File: config.mk
export PLATFORM = asap7
export DESIGN_NAME = key_debounce
export DESIGN_NICKNAME = d
export VERILOG_FILES = /design/src/rtl/key_debounce.sv
export SDC_FILE = /design/constraint.sdc
export NUM_CORES = 1
export LEC_CHECK = 0
export BUFFER_PORTS_ARGS = -buffer_cell BUFx2_ASAP7_75t_R
export CORE_AREA = 0.5 0.5 12.2 12.4
export CORNER = TC
export DETAILED_ROUTE_END_ITERATION = 16
export DIE_AREA = 0 0 12.7 12.9
export GPL_TIMING_DRIVEN = 0
export PLACE_DENSITY_LB_ADDON = 0.3
export SLEW_MARGIN = 5
export SYNTH_ARGS = -nofsm -noshare
export SYNTH_HDL_FRONTEND = slang
export SYNTH_SLANG_ARGS = --single-unit
File: constraint.sdc
# times in ps, capacitances in fF
create_clock -name clk -period 361 [get_ports clk]
set_input_delay 18.05 -clock clk [delete_from_list [all_inputs] [get_ports clk]]
set_output_delay 18.05 -clock clk [all_outputs]
set_load 10 [all_outputs]
File: src/rtl/key_debounce.sv
// Two-channel push-button conditioner: 2-flop synchronizer, debounce FSM and
// press/auto-repeat pulse generator per key. Key bit0 = up, bit1 = down.
`timescale 1ns/1ps

module key_debounce #(
   parameter int DB_CYCLES  = 50000,
   parameter int REP_DELAY  = 25000000,
   parameter int REP_PERIOD = 5000000,
   parameter int REP_EN     = 1,
   parameter int CNT_W      = 26
) (
   input  logic       clk,
   input  logic       rst,
   input  logic [1:0] key_n,
   output logic       KEY_UP,
   output logic       KEY_DOWN,
   output logic       up_pulse,
   output logic       down_pulse
);

   localparam int CNT_MAX_A = (DB_CYCLES > REP_DELAY) ? DB_CYCLES : REP_DELAY;
   localparam int CNT_MAX   = (CNT_MAX_A > REP_PERIOD) ? CNT_MAX_A : REP_PERIOD;

   localparam logic [CNT_W-1:0] DB_LAST     = CNT_W'(DB_CYCLES - 1);
   localparam logic [CNT_W-1:0] DELAY_LAST  = CNT_W'(REP_DELAY - 1);
   localparam logic [CNT_W-1:0] PERIOD_LAST = CNT_W'(REP_PERIOD - 1);

   generate
      if (CNT_W < $clog2(CNT_MAX + 1)) begin : g_cnt_w_check
         $error("key_debounce: CNT_W too small for DB_CYCLES/REP_DELAY/REP_PERIOD");
      end
      if (DB_CYCLES < 1 || REP_DELAY < 1 || REP_PERIOD < 1) begin : g_param_check
         $error("key_debounce: cycle parameters must be at least 1");
      end
   endgenerate

   typedef enum logic [2:0] {
      ST_IDLE,
      ST_PRESS_WAIT,
      ST_HELD,
      ST_REPEAT,
      ST_RELEASE_WAIT
   } state_t;

   logic [1:0] w_level;
   logic [1:0] w_pulse;

   genvar gi;
   generate
      for (gi = 0; gi < 2; gi++) begin : g_ch
         logic             r_sync1;
         logic             r_sync2;
         logic             r_level;
         logic             r_pulse;
         logic [CNT_W-1:0] r_cnt;
         state_t           r_state;
         logic             w_s;

         // Synchronizers reset to the released level so reset release is quiet.
         always_ff @(posedge clk or posedge rst) begin
            if (rst) begin
               r_sync1 <= 1'b1;
               r_sync2 <= 1'b1;
            end else begin
               r_sync1 <= key_n[gi];
               r_sync2 <= r_sync1;
            end
         end

         assign w_s = ~r_sync2;

         always_ff @(posedge clk or posedge rst) begin
            if (rst) begin
               r_state <= ST_IDLE;
               r_cnt   <= '0;
               r_level <= 1'b0;
               r_pulse <= 1'b0;
            end else begin
               r_pulse <= 1'b0;
               case (r_state)
                  ST_IDLE: begin
                     r_level <= 1'b0;
                     r_cnt   <= '0;
                     if (w_s) begin
                        r_state <= ST_PRESS_WAIT;
                     end
                  end
                  ST_PRESS_WAIT: begin
                     if (!w_s) begin
                        r_state <= ST_IDLE;
                        r_cnt   <= '0;
                     end else if (r_cnt == DB_LAST) begin
                        r_state <= ST_HELD;
                        r_level <= 1'b1;
                        r_pulse <= 1'b1;
                        r_cnt   <= '0;
                     end else begin
                        r_cnt <= r_cnt + 1'b1;
                     end
                  end
                  ST_HELD: begin
                     r_level <= 1'b1;
                     if (!w_s) begin
                        r_state <= ST_RELEASE_WAIT;
                        r_cnt   <= '0;
                     end else if (REP_EN != 0) begin
                        if (r_cnt == DELAY_LAST) begin
                           r_state <= ST_REPEAT;
                           r_pulse <= 1'b1;
                           r_cnt   <= '0;
                        end else begin
                           r_cnt <= r_cnt + 1'b1;
                        end
                     end
                  end
                  ST_REPEAT: begin
                     r_level <= 1'b1;
                     if (!w_s) begin
                        r_state <= ST_RELEASE_WAIT;
                        r_cnt   <= '0;
                     end else if (r_cnt == PERIOD_LAST) begin
                        r_pulse <= 1'b1;
                        r_cnt   <= '0;
                     end else begin
                        r_cnt <= r_cnt + 1'b1;
                     end
                  end
                  ST_RELEASE_WAIT: begin
                     // A bounce back to pressed restarts the repeat delay silently.
                     if (w_s) begin
                        r_state <= ST_HELD;
                        r_cnt   <= '0;
                     end else if (r_cnt == DB_LAST) begin
                        r_state <= ST_IDLE;
                        r_level <= 1'b0;
                        r_cnt   <= '0;
                     end else begin
                        r_cnt <= r_cnt + 1'b1;
                     end
                  end
                  default: begin
                     r_state <= ST_IDLE;
                     r_level <= 1'b0;
                     r_cnt   <= '0;
                  end
               endcase
            end
         end

         assign w_level[gi] = r_level;
         assign w_pulse[gi] = r_pulse;
      end
   endgenerate

   assign KEY_UP     = w_level[0];
   assign KEY_DOWN   = w_level[1];
   assign up_pulse   = w_pulse[0];
   assign down_pulse = w_pulse[1];

endmodule
* After elaboration in Yosys (flattened, before gate mapping)
Cells that the tools add are included.
** Storage, ports and cells
- Output and inout bits :: 4
- Memory bits (read-only) :: 0
- Input port bits :: 4
- RAM bits :: 0
- Memories kept :: 0
- Bits in registers :: 66
- Bits in latches :: 0
- Logic and storage cells :: 112
** Cells by class
- Shift-type cells :: 0
- Bitwise operators :: 0
- Equality and inequality tests :: 32
- Divide/modulo/power cells :: 0
- Mux-type cells :: 58
- $mul :: 0
- $add $sub $neg :: 2
- Order comparisons :: 0
- Reduce and logical (&&, ||, !) cells :: 8
** Operators by type and width (number)
- $mux 26 :: 14
- $pmux 26 s4 :: 2
- $add 26x1->26 const B :: 2
- $eq 26x16->1 const B :: 2
- $eq 26x23->1 const B :: 2
- $eq 26x25->1 const B :: 2
- $mux 3 :: 16
- $pmux 3 s5 :: 2
- $ne 2x2->1 const B :: 12
- $mux 1 :: 20
- $ne 3x3->1 const B :: 6
- $eq 3x2->1 const B :: 4
- $pmux 1 s3 :: 4
- $reduce_and 5->1 :: 2
- $reduce_and 4->1 :: 2
- $eq 3x1->1 const B :: 2
- $eq 3x3->1 const B :: 2
- $logic_not 3->1 :: 2
- $reduce_or 2->1 :: 2

* Logic depth before layout (Yosys ltp)
Gate-level depths: netlist of run 1.
- Depth after elaboration :: 4
- Depth in mapped cells :: 9
- Depth with buffers taken out :: 6

* Worst setup path after synthesis of run 1
OpenSTA, ideal clock, no wires.
- Kind :: register to register
- Start point :: register g_ch[1].r_cnt[0]
- End point :: register g_ch[1].r_cnt[18]
- Data required time :: 342.5 ps
- Stages on the path, launching flop included :: 9
- Period minus slack after synthesis :: 372.5 ps
- Data arrival time :: 354.0 ps
- Library setup time :: 18.5 ps
- Path buffers :: 2
- Setup slack :: -11.5 ps
- Cell sequence :: DFFASRHQNx1 > OR5x1 > BUFx3 > OR5x1 > OR2x2 > BUFx4f > OR3x2 > XOR2x2 > AND2x4
** Between the ends
- Word-level cells in the longest chain between the ends :: 4
- Elaborated cells on any way between the ends :: 12
- Those cells by class :: add/sub (1); eq/ne (3); mux (8)
** Ends and longest elaborated chain
- from (decl) :: RTL line 55 : logic [CNT_W-1:0] r_cnt;
- from (signal assigned) :: RTL line 98 : r_cnt <= r_cnt + 1'b1;
- from (signal assigned) :: RTL line 112 : r_cnt <= r_cnt + 1'b1;
- from (signal assigned) :: RTL line 125 : r_cnt <= r_cnt + 1'b1;
- $add 26x1->26 (tied with other cells)
- $mux 26, on equally long branches (2 in series)
- $pmux 26 s4 * :: RTL line 80 : case (r_state)
Mark *: on every way between the ends. The rest lies on a longest branch, timed or not.
A chain may end at the register's enable or synchronous reset.

* Final worst setup path of run 1
- Start point :: register g_ch[1].r_cnt[3]
- End point :: register g_ch[1].r_cnt[18]
Same word-level chain as after synthesis.

==> impl_metrics.ini, run 1 <==
[placement]
routabilityCongestion = 0.517
dp_hpwl_um = 647
io_buffers = 7

[drt]
detail_route.wl_per_cell_um = 1.69
first_pass_iters = 4
viasPerCell = 6.55
vias = 3726
drt_iter0_drc = 55
wl_um = 963
drc = 0
postRouteAntennaNets = 0

[floorplanning]
pin_count = 8
initial_core_util = 0.396
rows = 43
core_area_um2 = 135
die_h_um = 12.9
fp.dieW_um = 12.7
dieArea_um2 = 164

[worst_setup_path]
criticalPathCategory = register to register
crit_fanout = 7
cpPeakStageDelay_ps = 64
end_kind = register
path_delay_family = simple AND/OR/NAND/NOR gates
slowest_stage = DFFASRHQNx1
crit_path_cell_trace = OR5x1 -> BUFx3 -> OR5x1 -> OR2x6 -> OR3x2 -> XOR2x2 -> AND2x4
r2r_slack_ps = 6
crit_path_frequent_cell = OR5x1
required_ps = 407
start_kind = register
path_buf_inv = 1
worstPathArrival_ps = 401

[logic_synthesis]
synth_most_common_cell = DFFASRHQNx1
async_reset_ff_frac = 1.00
synth_area_um2 = 53.4
synth_adder_area_share = 0
yosys.area_share.simple = 0.351
avgSynthCellArea_um2 = 0.150
seq_area_frac_synth = 0.468
yosysWarningCount = 1
syn_inst = 356
synth_top_area_frac = 0.468
synth_top_area_cell = DFFASRHQNx1
yosys.area_share.xor_xnor = 0.0420
yosys_register_bits = 66
synth_comb_area_leader = simple AND/OR/NAND/NOR gates
synth.area.top_cells = DFFASRHQNx1, AND3x1, NAND2x1, OR3x1, AND2x4
synth_ff_type = DFFASRHQNx1
synth.distinct_cells = 35
synth-compound-area-share = 0.0906
synth_commonest_cells = DFFASRHQNx1, AND3x1, NAND2x1

[layout]
areaGrowthSynthToFinish_pct = 22.7
fillerInstances = 691
layout-drive-gt1-share = 0.327
nNetsFinal = 482
n_antenna_cell = 0

[global_routing]
grt_usage = 0.0788
grt-ovfl-total = 0
grt_max_degree = 29
grt_pass1_wl_um = 1650
grt_pass1_vias = 3576

[clocking]
clk_latency_ps = 63
cts.sinks = 66
cts_buffers = 9
cts_tree = built
clk_pin_slew_worst_paths_ps = 21
cts-root-buf = BUFx4
cts_buffer_depth = 2
htreeDepth = 3

[timing]
hold_viol_final = 0
timing.final.crit_share = 0.984
setup_viol = 0
fmax_ghz = 2.82
final.setup.tns_ps = 0
skew_ps = 3.78
slew_violations = 0
max_slew_margin = 0.692
tightest_slew_ps = 98.6
final.min_clock_period_ps = 355
rsz0062_at_grt = true

[job]
maxCapViolCount = 0

[pwr]
p_leak_nw = 53.7
power_density_nw_per_um2 = 5170
totalPowerFinal_mw = 0.339
ir_drop_uv = 1930

[min_path]
hold_class = input port to register

[status]
outcome = finished clean
-- layout make-up --
class / count / area (µm²) / area share
Sequential cell: 66 / 25.0 / 0.382
Tie cell: 66 / 2.89 / 0.0440
Tap cell: 86 / 2.51 / 0.0382
Clock buffer: 14 / 1.91 / 0.0291
Timing Repair Buffer: 48 / 4.61 / 0.0703
Clock inverter: 2 / 0.146 / 0.00222
Inverter: 28 / 1.24 / 0.0189
Multi-Input combinational cell: 249 / 26.0 / 0.396
Buffer: 10 / 1.25 / 0.0191
-- path summary, 6_finish.rpt --
check                                           start                           to  cells after the start
setup / recovery           g_ch[1].r_cnt[3]$_DFF_PP0_  g_ch[1].r_cnt[18]$_DFF_PP0_                      7
hold / removal                               key_n[1]    g_ch[1].r_sync1$_DFF_PP1_                      4
setup reg to reg           g_ch[1].r_cnt[3]$_DFF_PP0_  g_ch[1].r_cnt[18]$_DFF_PP0_                      7
hold reg to reg             g_ch[0].r_sync1$_DFF_PP1_    g_ch[0].r_sync2$_DFF_PP1_                      1
max in group asynchronous                         rst    g_ch[0].r_sync2$_DFF_PP1_                      6
min in group asynchronous                         rst  g_ch[1].r_cnt[19]$_DFF_PP0_                      4
-- layer usage --
layer | wire length [µm] | GRT usage
M6 | 0 | 0
M4 | 50 | 0.0162
M2 | 404 | 0.188
M5 | 21 | 0.0298
M3 | 485 | 0.153
M7 | 0 | 0
-- power breakdown --
group / leakage (nW) / internal [mW] / switching, mW
clock network: 2.69 / 0.102 / 0.0788
logic: 41.5 / 0.0130 / 0.0194
registers: 9.50 / 0.123 / 0.00222
-- state kept, by name, indices dropped and copies added, names as in the netlist --
signal        flops
g_ch.r_sync1      2
g_ch.r_state      6
up_pulse          1
KEY_DOWN          1
down_pulse        1
g_ch.r_sync2      2
KEY_UP            1
g_ch.r_cnt       52
-- placed cells by master (no fill, tap or decap), drive strengths merged, types with 10 or more instances in the layout --
cell | Yosys | routed
AND2 | 33 | 33
AND3 | 38 | 38
AND4 | 10 | 10
BUF | 12 | 72
DFFASRHQN | 66 | 66
INV | 28 | 30
NAND2 | 29 | 29
NOR2 | 13 | 13
OAI21 | 15 | 15
OR2 | 11 | 11
OR3 | 26 | 26
OR4 | 17 | 17
TIEHI | 1 | 66
-- timing repair --
action,in CTS,in global routing
hold buffers,8,1
endpoints found under the hold margin,21,1
setup buffers,18,10
pin swaps,14,11
endpoints found under the setup margin,44,46
gates resized for setup,9,4
cloned,2,0
-- logic make-up after synthesis --
group	Yosys count
AND/OR/NAND/NOR	193
flip-flops	66
AO/OA/AOI/OAI	42
buffers and inverters	40
XOR/XNOR	14
other	1
-- metrics by stage --
stage          cells  cell area [µm²]  utilization  hold slack, ps  worst slack [ps]
6_report         569             65.6        0.486            5.49              5.83
2_1_floorplan    421             56.3            -            7.67             -11.5
4_1_cts          559             64.6        0.480            2.19            0.0613
3_3_place_gp     514             59.3        0.440            23.5             -27.3
3_5_place_dp     516             59.9        0.444            23.6             -26.6
5_1_grt          569             65.6        0.486            1.20             -2.47
-- worst register-to-register path, stage delays in order, from the launching register on --
cell	delay, ps
DFFASRHQNx1	64
OR5x1	50
BUFx3	26
OR5x1	60
OR2x6	35
OR3x2	47
XOR2x2	39
AND2x4	18
No activity file was read; power rests on OpenSTA's default activity.
==> run 2, diff against run 1 <==
- ABC_AREA: default -> 1
- CORE_AREA: 0.5 0.5 12.2 12.4 -> 0.5 0.5 14 14.2
- DIE_AREA: 0 0 12.7 12.9 -> 0 0 14.5 14.7
==> run 2 against run 1 <==
Compared with the run above:
- clock skew up 1.1 ps
- hold slack worse by 3.9 ps
- global-route usage down 0.62 points
- setup slack better by 24 ps
- combinational power rose to 9.7 times the previous value
- critical path depth up 2
- clock power down 15%
- core utilization down 4.5 points
- largest power group is now combinational cells
==> impl_metrics.ini, run 2 <==
[status]
outcome = finished clean

[layout]
finalNonFillerCells = 738
top_register = g_ch.r_cnt
layout_common_cells = NAND2x1, DFFASRHQNx1, TIEHIx1
fillerInstances = 937
reg_top3 = g_ch.r_cnt x52, g_ch.r_state x6
layout-drive-gt1-share = 0.212
finish.instance_area_um2 = 80.1
nNetsFinal = 637
n_antenna_cell = 0
areaGrowthSynthToFinish_pct = 13.2
largest_register_ffs = 52
layout_commonest_cell = NAND2x1
fin_util = 0.441

[clocking]
clk_pin_slew_worst_paths_ps = 21
cts.sinks = 66
clk_latency_ps = 64
htreeDepth = 3
cts_tree = built
cts-root-buf = BUFx4
cts_setup_buffers = 0
post_cts_resized = 0
cts_buffers = 9
cts_buffer_depth = 2

[pwr]
p_leak_nw = 56.3
ir_drop_uv = 2350
totalPowerFinal_mw = 0.644
power_density_nw_per_um2 = 8030

[timing]
tightest_slew_ps = 94.8
fin_hold_ws_ps = 1.55
skew_ps = 4.88
rsz0062_at_grt = false
fmax_ghz = 3.02
hold_viol_final = 0
final.min_clock_period_ps = 331
max_slew_margin = 0.704
setup_slack_ps = 30.0
slew_violations = 0
timing.final.crit_share = 0.917
setup_viol = 0
final.setup.tns_ps = 0

[drt]
postRouteAntennaNets = 0
m4WireLength_um = 58
vias = 4557
viasPerCell = 6.17
wl_m2_um = 435
drt_iter0_drc = 124
drc = 0
routed-wl-m3_um = 641
wl_um = 1150
first_pass_iters = 4
detail_route.wl_per_cell_um = 1.56

[global_routing]
grt_pass1_vias = 4448
grt_usage = 0.0726
grt_pass1_wl_um = 2000
grt_max_degree = 27
grt-ovfl-total = 0

[worst_setup_path]
required_ps = 405
r2r_end = g_ch[1].r_cnt[22]$_DFF_PP0_
worstPathArrival_ps = 375
start_kind = register
end_kind = register
crit_fanout = 10
r2r-start = g_ch[1].r_cnt[17]$_DFF_PP0_
criticalPathCategory = register to register
r2r_cells = 9
r2r_slack_ps = 30

[floorplanning]
dieArea_um2 = 213
pin_count = 8
rows = 50
die_h_um = 14.7
fp.dieW_um = 14.5
initial_core_util = 0.390
core_area_um2 = 182

[placement]
place_inst = 712
dp_hpwl_um = 897
io_buffers = 7
dpl_cell_area_um2 = 77.7
pre_cts_slack_ps = 28.7
routabilityCongestion = 0.566

[logic_synthesis]
synth_top_area_frac = 0.354
avgSynthCellArea_um2 = 0.132
synth_most_common_cell = NAND2x1
async_reset_ff_frac = 1.00
synth.area.top_cells = DFFASRHQNx1, AOI21x1, NAND2x1, NOR2x1, AND2x2
seq_area_frac_synth = 0.354
synth_area_um2 = 70.8
yosys_register_bits = 66
synth_top_area_cell = DFFASRHQNx1
synth.distinct_cells = 31
synth_ff_type = DFFASRHQNx1
yosysWarningCount = 1
synth_commonest_cells = NAND2x1, DFFASRHQNx1, AOI21x1
syn_inst = 538

[job]
maxCapViolCount = 0

[min_path]
hold_class = input port to async pin
==> run 2: final cells by class <==
cell class                 count  area (µm²)  share of cell area
inverter                      64        2.84              0.0355
tie                           66        2.89              0.0360
tap                          100        2.92              0.0364
clock buffer                  15        1.62              0.0202
clock inverter                 1      0.0729            0.000910
sequential                    66        25.0               0.312
timing repair buffer          19        1.88              0.0235
multi-input combinational    394        41.5               0.518
buffer                        13        1.40              0.0175
==> run 2: routing by layer <==
metal | part of all wire | GRT usage
M7 | 0 | 0
M6 | 0 | 0
M5 | 0.015 | 0.0169
M2 | 0.38 | 0.152
M3 | 0.56 | 0.160
M4 | 0.050 | 0.0225
==> run 2: critical path: stages (launching register included) <==
cell         delay (ps)
DFFASRHQNx1          84
INVx1                42
NOR2x1               20
NAND2x1              20
NOR3x1               18
NAND3x1              20
AOI21x1              15
BUFx4f               32
BUFx3                37
AOI21x1              16
==> run 2: kinds of logic (layout without fill, tap and decap cells) <==
group,Yosys count,after routing,synth area share
xor gates and xnor gates,20,20,0.0453
and+or+nand+nor,261,261,0.360
AOI/OAI and AO/OA,113,113,0.181
DFF,66,66,0.354
other,1,66,0.000618
buffers and inverters,77,112,0.0598
==> run 2: worst max path at each step <==
stage                                              to                   startpoint  depth (start not counted)  slack [ps]
after global placement      g_ch[1].r_sync1$_DFF_PP1_                          rst                          2          -2
after CTS                 g_ch[1].r_cnt[23]$_DFF_PP0_   g_ch[1].r_cnt[0]$_DFF_PP0_                          7          30
after floorplan           g_ch[1].r_cnt[21]$_DFF_PP0_   g_ch[1].r_cnt[0]$_DFF_PP0_                          7          56
after global routing      g_ch[1].r_cnt[23]$_DFF_PP0_   g_ch[1].r_cnt[0]$_DFF_PP0_                          7          18
final                     g_ch[1].r_cnt[22]$_DFF_PP0_  g_ch[1].r_cnt[17]$_DFF_PP0_                          9          30
after detailed placement   g_ch[1].r_cnt[7]$_DFF_PP0_  g_ch[1].r_cnt[15]$_DFF_PP0_                          8          29
==> run 2: timing repair <==
| action | 4_1_cts | 5_1_grt |
|---|---|---|
| endpoints found under the setup margin | 0 | 0 |
| endpoints found under the hold margin | 19 | 2 |
| hold buffers | 8 | 2 |
==> run 2: where the power goes <==
group	total (mW)	internal [mW]	switching, mW
Combinational	0.314	0.108	0.206
Clock	0.154	0.0795	0.0749
Sequential	0.175	0.155	0.0203
Total	0.644	0.342	0.301
==> run 3, diff against run 2 <==
- HOLD_SLACK_MARGIN: default -> 10.0
==> run 3 against run 2 <==
Compared with the run above:
- design area up 0.27%
- hold slack improved by 20 ps
- sequential cell count unchanged
- first-iteration DRC count stayed put
- non-clock buffer count grew 3
- register-to-register slack is essentially flat
- maximum frequency barely moved
- sequential share of layout area fell by 0.085 points
- combinational power hardly changed
- final cell count increased by 0.41%
- clock-buffer cell count unchanged
- power up 0.16%
- critical endpoint unchanged
==> impl_metrics.ini, run 3 (synthesis gave the netlist of run 2 again) <==
[status]
outcome = finished clean

[clocking]
cts.sinks = 66
post_cts_resized = 0
cts_tree = built
clk_latency_ps = 64
htreeDepth = 3
clk_pin_slew_worst_paths_ps = 21
cts_buffers = 9
cts-root-buf = BUFx4
cts_buffer_depth = 2

[worst_setup_path]
crit_path_cell_trace = INVx1 -> NOR2x1 -> NAND2x1 -> NOR3x1 -> NAND3x1 -> AOI21x1 -> BUFx4f -> BUFx3 -> AOI21x1
worstPathArrival_ps = 375
crit_fanout = 10
criticalPathCategory = register to register
slowest_stage = DFFASRHQNx1
start_kind = register
end_kind = register
crit_path_frequent_cell = AOI21x1
required_ps = 405
cpPeakStageDelay_ps = 84

[placement]
io_buffers = 7
dp_hpwl_um = 897
routabilityCongestion = 0.566
place_inst = 712
pre_cts_slack_ps = 28.7

[pwr]
p_comb_frac = 0.488
intPower_mw = 0.342
clockPowerShare = 0.240
p_seq_frac = 0.272
p_leak_nw = 56.6
power_density_nw_per_um2 = 8020
p_switching_mw = 0.302
ir_drop_uv = 2370
sw_frac_of_total = 0.469
totalPowerFinal_mw = 0.645

[timing]
rsz0062_at_grt = false
skew_ps = 4.63
slew_violations = 0
setup_viol = 0
setup_slack_ps = 30.0
timing.final.crit_share = 0.917
fmax_ghz = 3.02
hold_viol_final = 0
final.min_clock_period_ps = 331
tightest_slew_ps = 94.8
max_slew_margin = 0.704

[floorplanning]
pin_count = 8
fp.dieW_um = 14.5
dieArea_um2 = 213
die_h_um = 14.7
core_area_um2 = 182
rows = 50
initial_core_util = 0.390

[global_routing]
grt-ovfl-total = 0
grt_usage = 0.0731
busiest_layer = M3
grt_pass1_wl_um = 2010
grtUsagem3 = 0.161
gr-usage-m2 = 0.153
grt_pass1_vias = 4488
grt_max_degree = 27
m4_usage = 0.0225

[drt]
drt_iter0_drc = 124
detail_route.wl_per_cell_um = 1.56
vias = 4551
first_pass_iters = 4
viasPerCell = 6.14
postRouteAntennaNets = 0
drc = 0
wl_um = 1150

[layout]
top_register = g_ch.r_cnt
n_antenna_cell = 0
nNetsFinal = 640
largest_register_ffs = 52
layout-drive-gt1-share = 0.215
layout_common_cells = NAND2x1, DFFASRHQNx1, TIEHIx1
layout_commonest_cell = NAND2x1
finalNonFillerCells = 741
reg_top3 = g_ch.r_cnt x52, g_ch.r_state x6
fin_util = 0.442
areaGrowthSynthToFinish_pct = 13.5

[job]
maxCapViolCount = 0

[min_path]
hold_class = input port to register
## run 3: cell types whose count changed in the layout (fill, tap and decap cells not counted), sizes merged
cell  change
BUF       +3
## run 3: cell type report
type	count	area, µm²
tie	66	2.89
inverter	64	2.84
sequential	66	25.0
multi-input combinational	394	41.5
timing repair buffer	22	2.10
buffer	13	1.40
fill	931	101
clock buffer	15	1.62
clock inverter	1	0.0729
tap	100	2.92
## run 3: critical path, delay by kind of cell, from the launching register on
kind	cells	cell delay [ps]
compound gates	2	32
flops	1	84
simple gates	4	78
buf+inv	3	111
## run 3: worst paths after layout
kind,from,end,slack (ps),depth (start not counted)
worst max-delay path,g_ch[1].r_cnt[17]$_DFF_PP0_,g_ch[1].r_cnt[22]$_DFF_PP0_,30,9
worst min-delay path,key_n[1],g_ch[1].r_sync1$_DFF_PP1_,21,5
worst max register to register,g_ch[1].r_cnt[17]$_DFF_PP0_,g_ch[1].r_cnt[22]$_DFF_PP0_,30,9
worst min register to register,g_ch[1].r_sync1$_DFF_PP1_,g_ch[1].r_sync2$_DFF_PP1_,47,1
max in group asynchronous,rst,g_ch[1].r_sync1$_DFF_PP1_,246,8
min in group asynchronous,rst,g_ch[0].r_sync1$_DFF_PP1_,23,6
## run 3: metrics by stage
step,TNS [ps],cell area [µm²],hold slack [ps]
after detailed placement,0,77.7,23.5
after CTS,0,80.3,17.8
after global placement,-3.98,77.0,23.5
final,0,80.3,21.1
after global routing,0,80.3,16.3
after floorplan,0,73.6,7.67
## run 3: timing repair
action / 4_1_cts / 5_1_grt
hold buffers: 13 / 0
setup buffers: 0 / 0
hold endpoints to repair: 19 / 0
## run 3: power by group through the flow
stage               combinational (mW)  sequential, mW  clock, mW
CTS                              0.316           0.175      0.159
global route                     0.331           0.177      0.166
detailed placement               0.313           0.179          0
finish                           0.315           0.175      0.155
floorplan                        0.278           0.176          0
global placement                 0.308           0.179          0
## run 3: routing by layer
| metal | vias up | wire length [µm] |
|---|---|---|
| M7 | - | 0 |
| M6 | 0 | 0 |
| M5 | 0 | 16 |
| M4 | 17 | 59 |
| M3 | 128 | 641 |
| M2 | 2545 | 435 |
| M1 | 1861 | - |
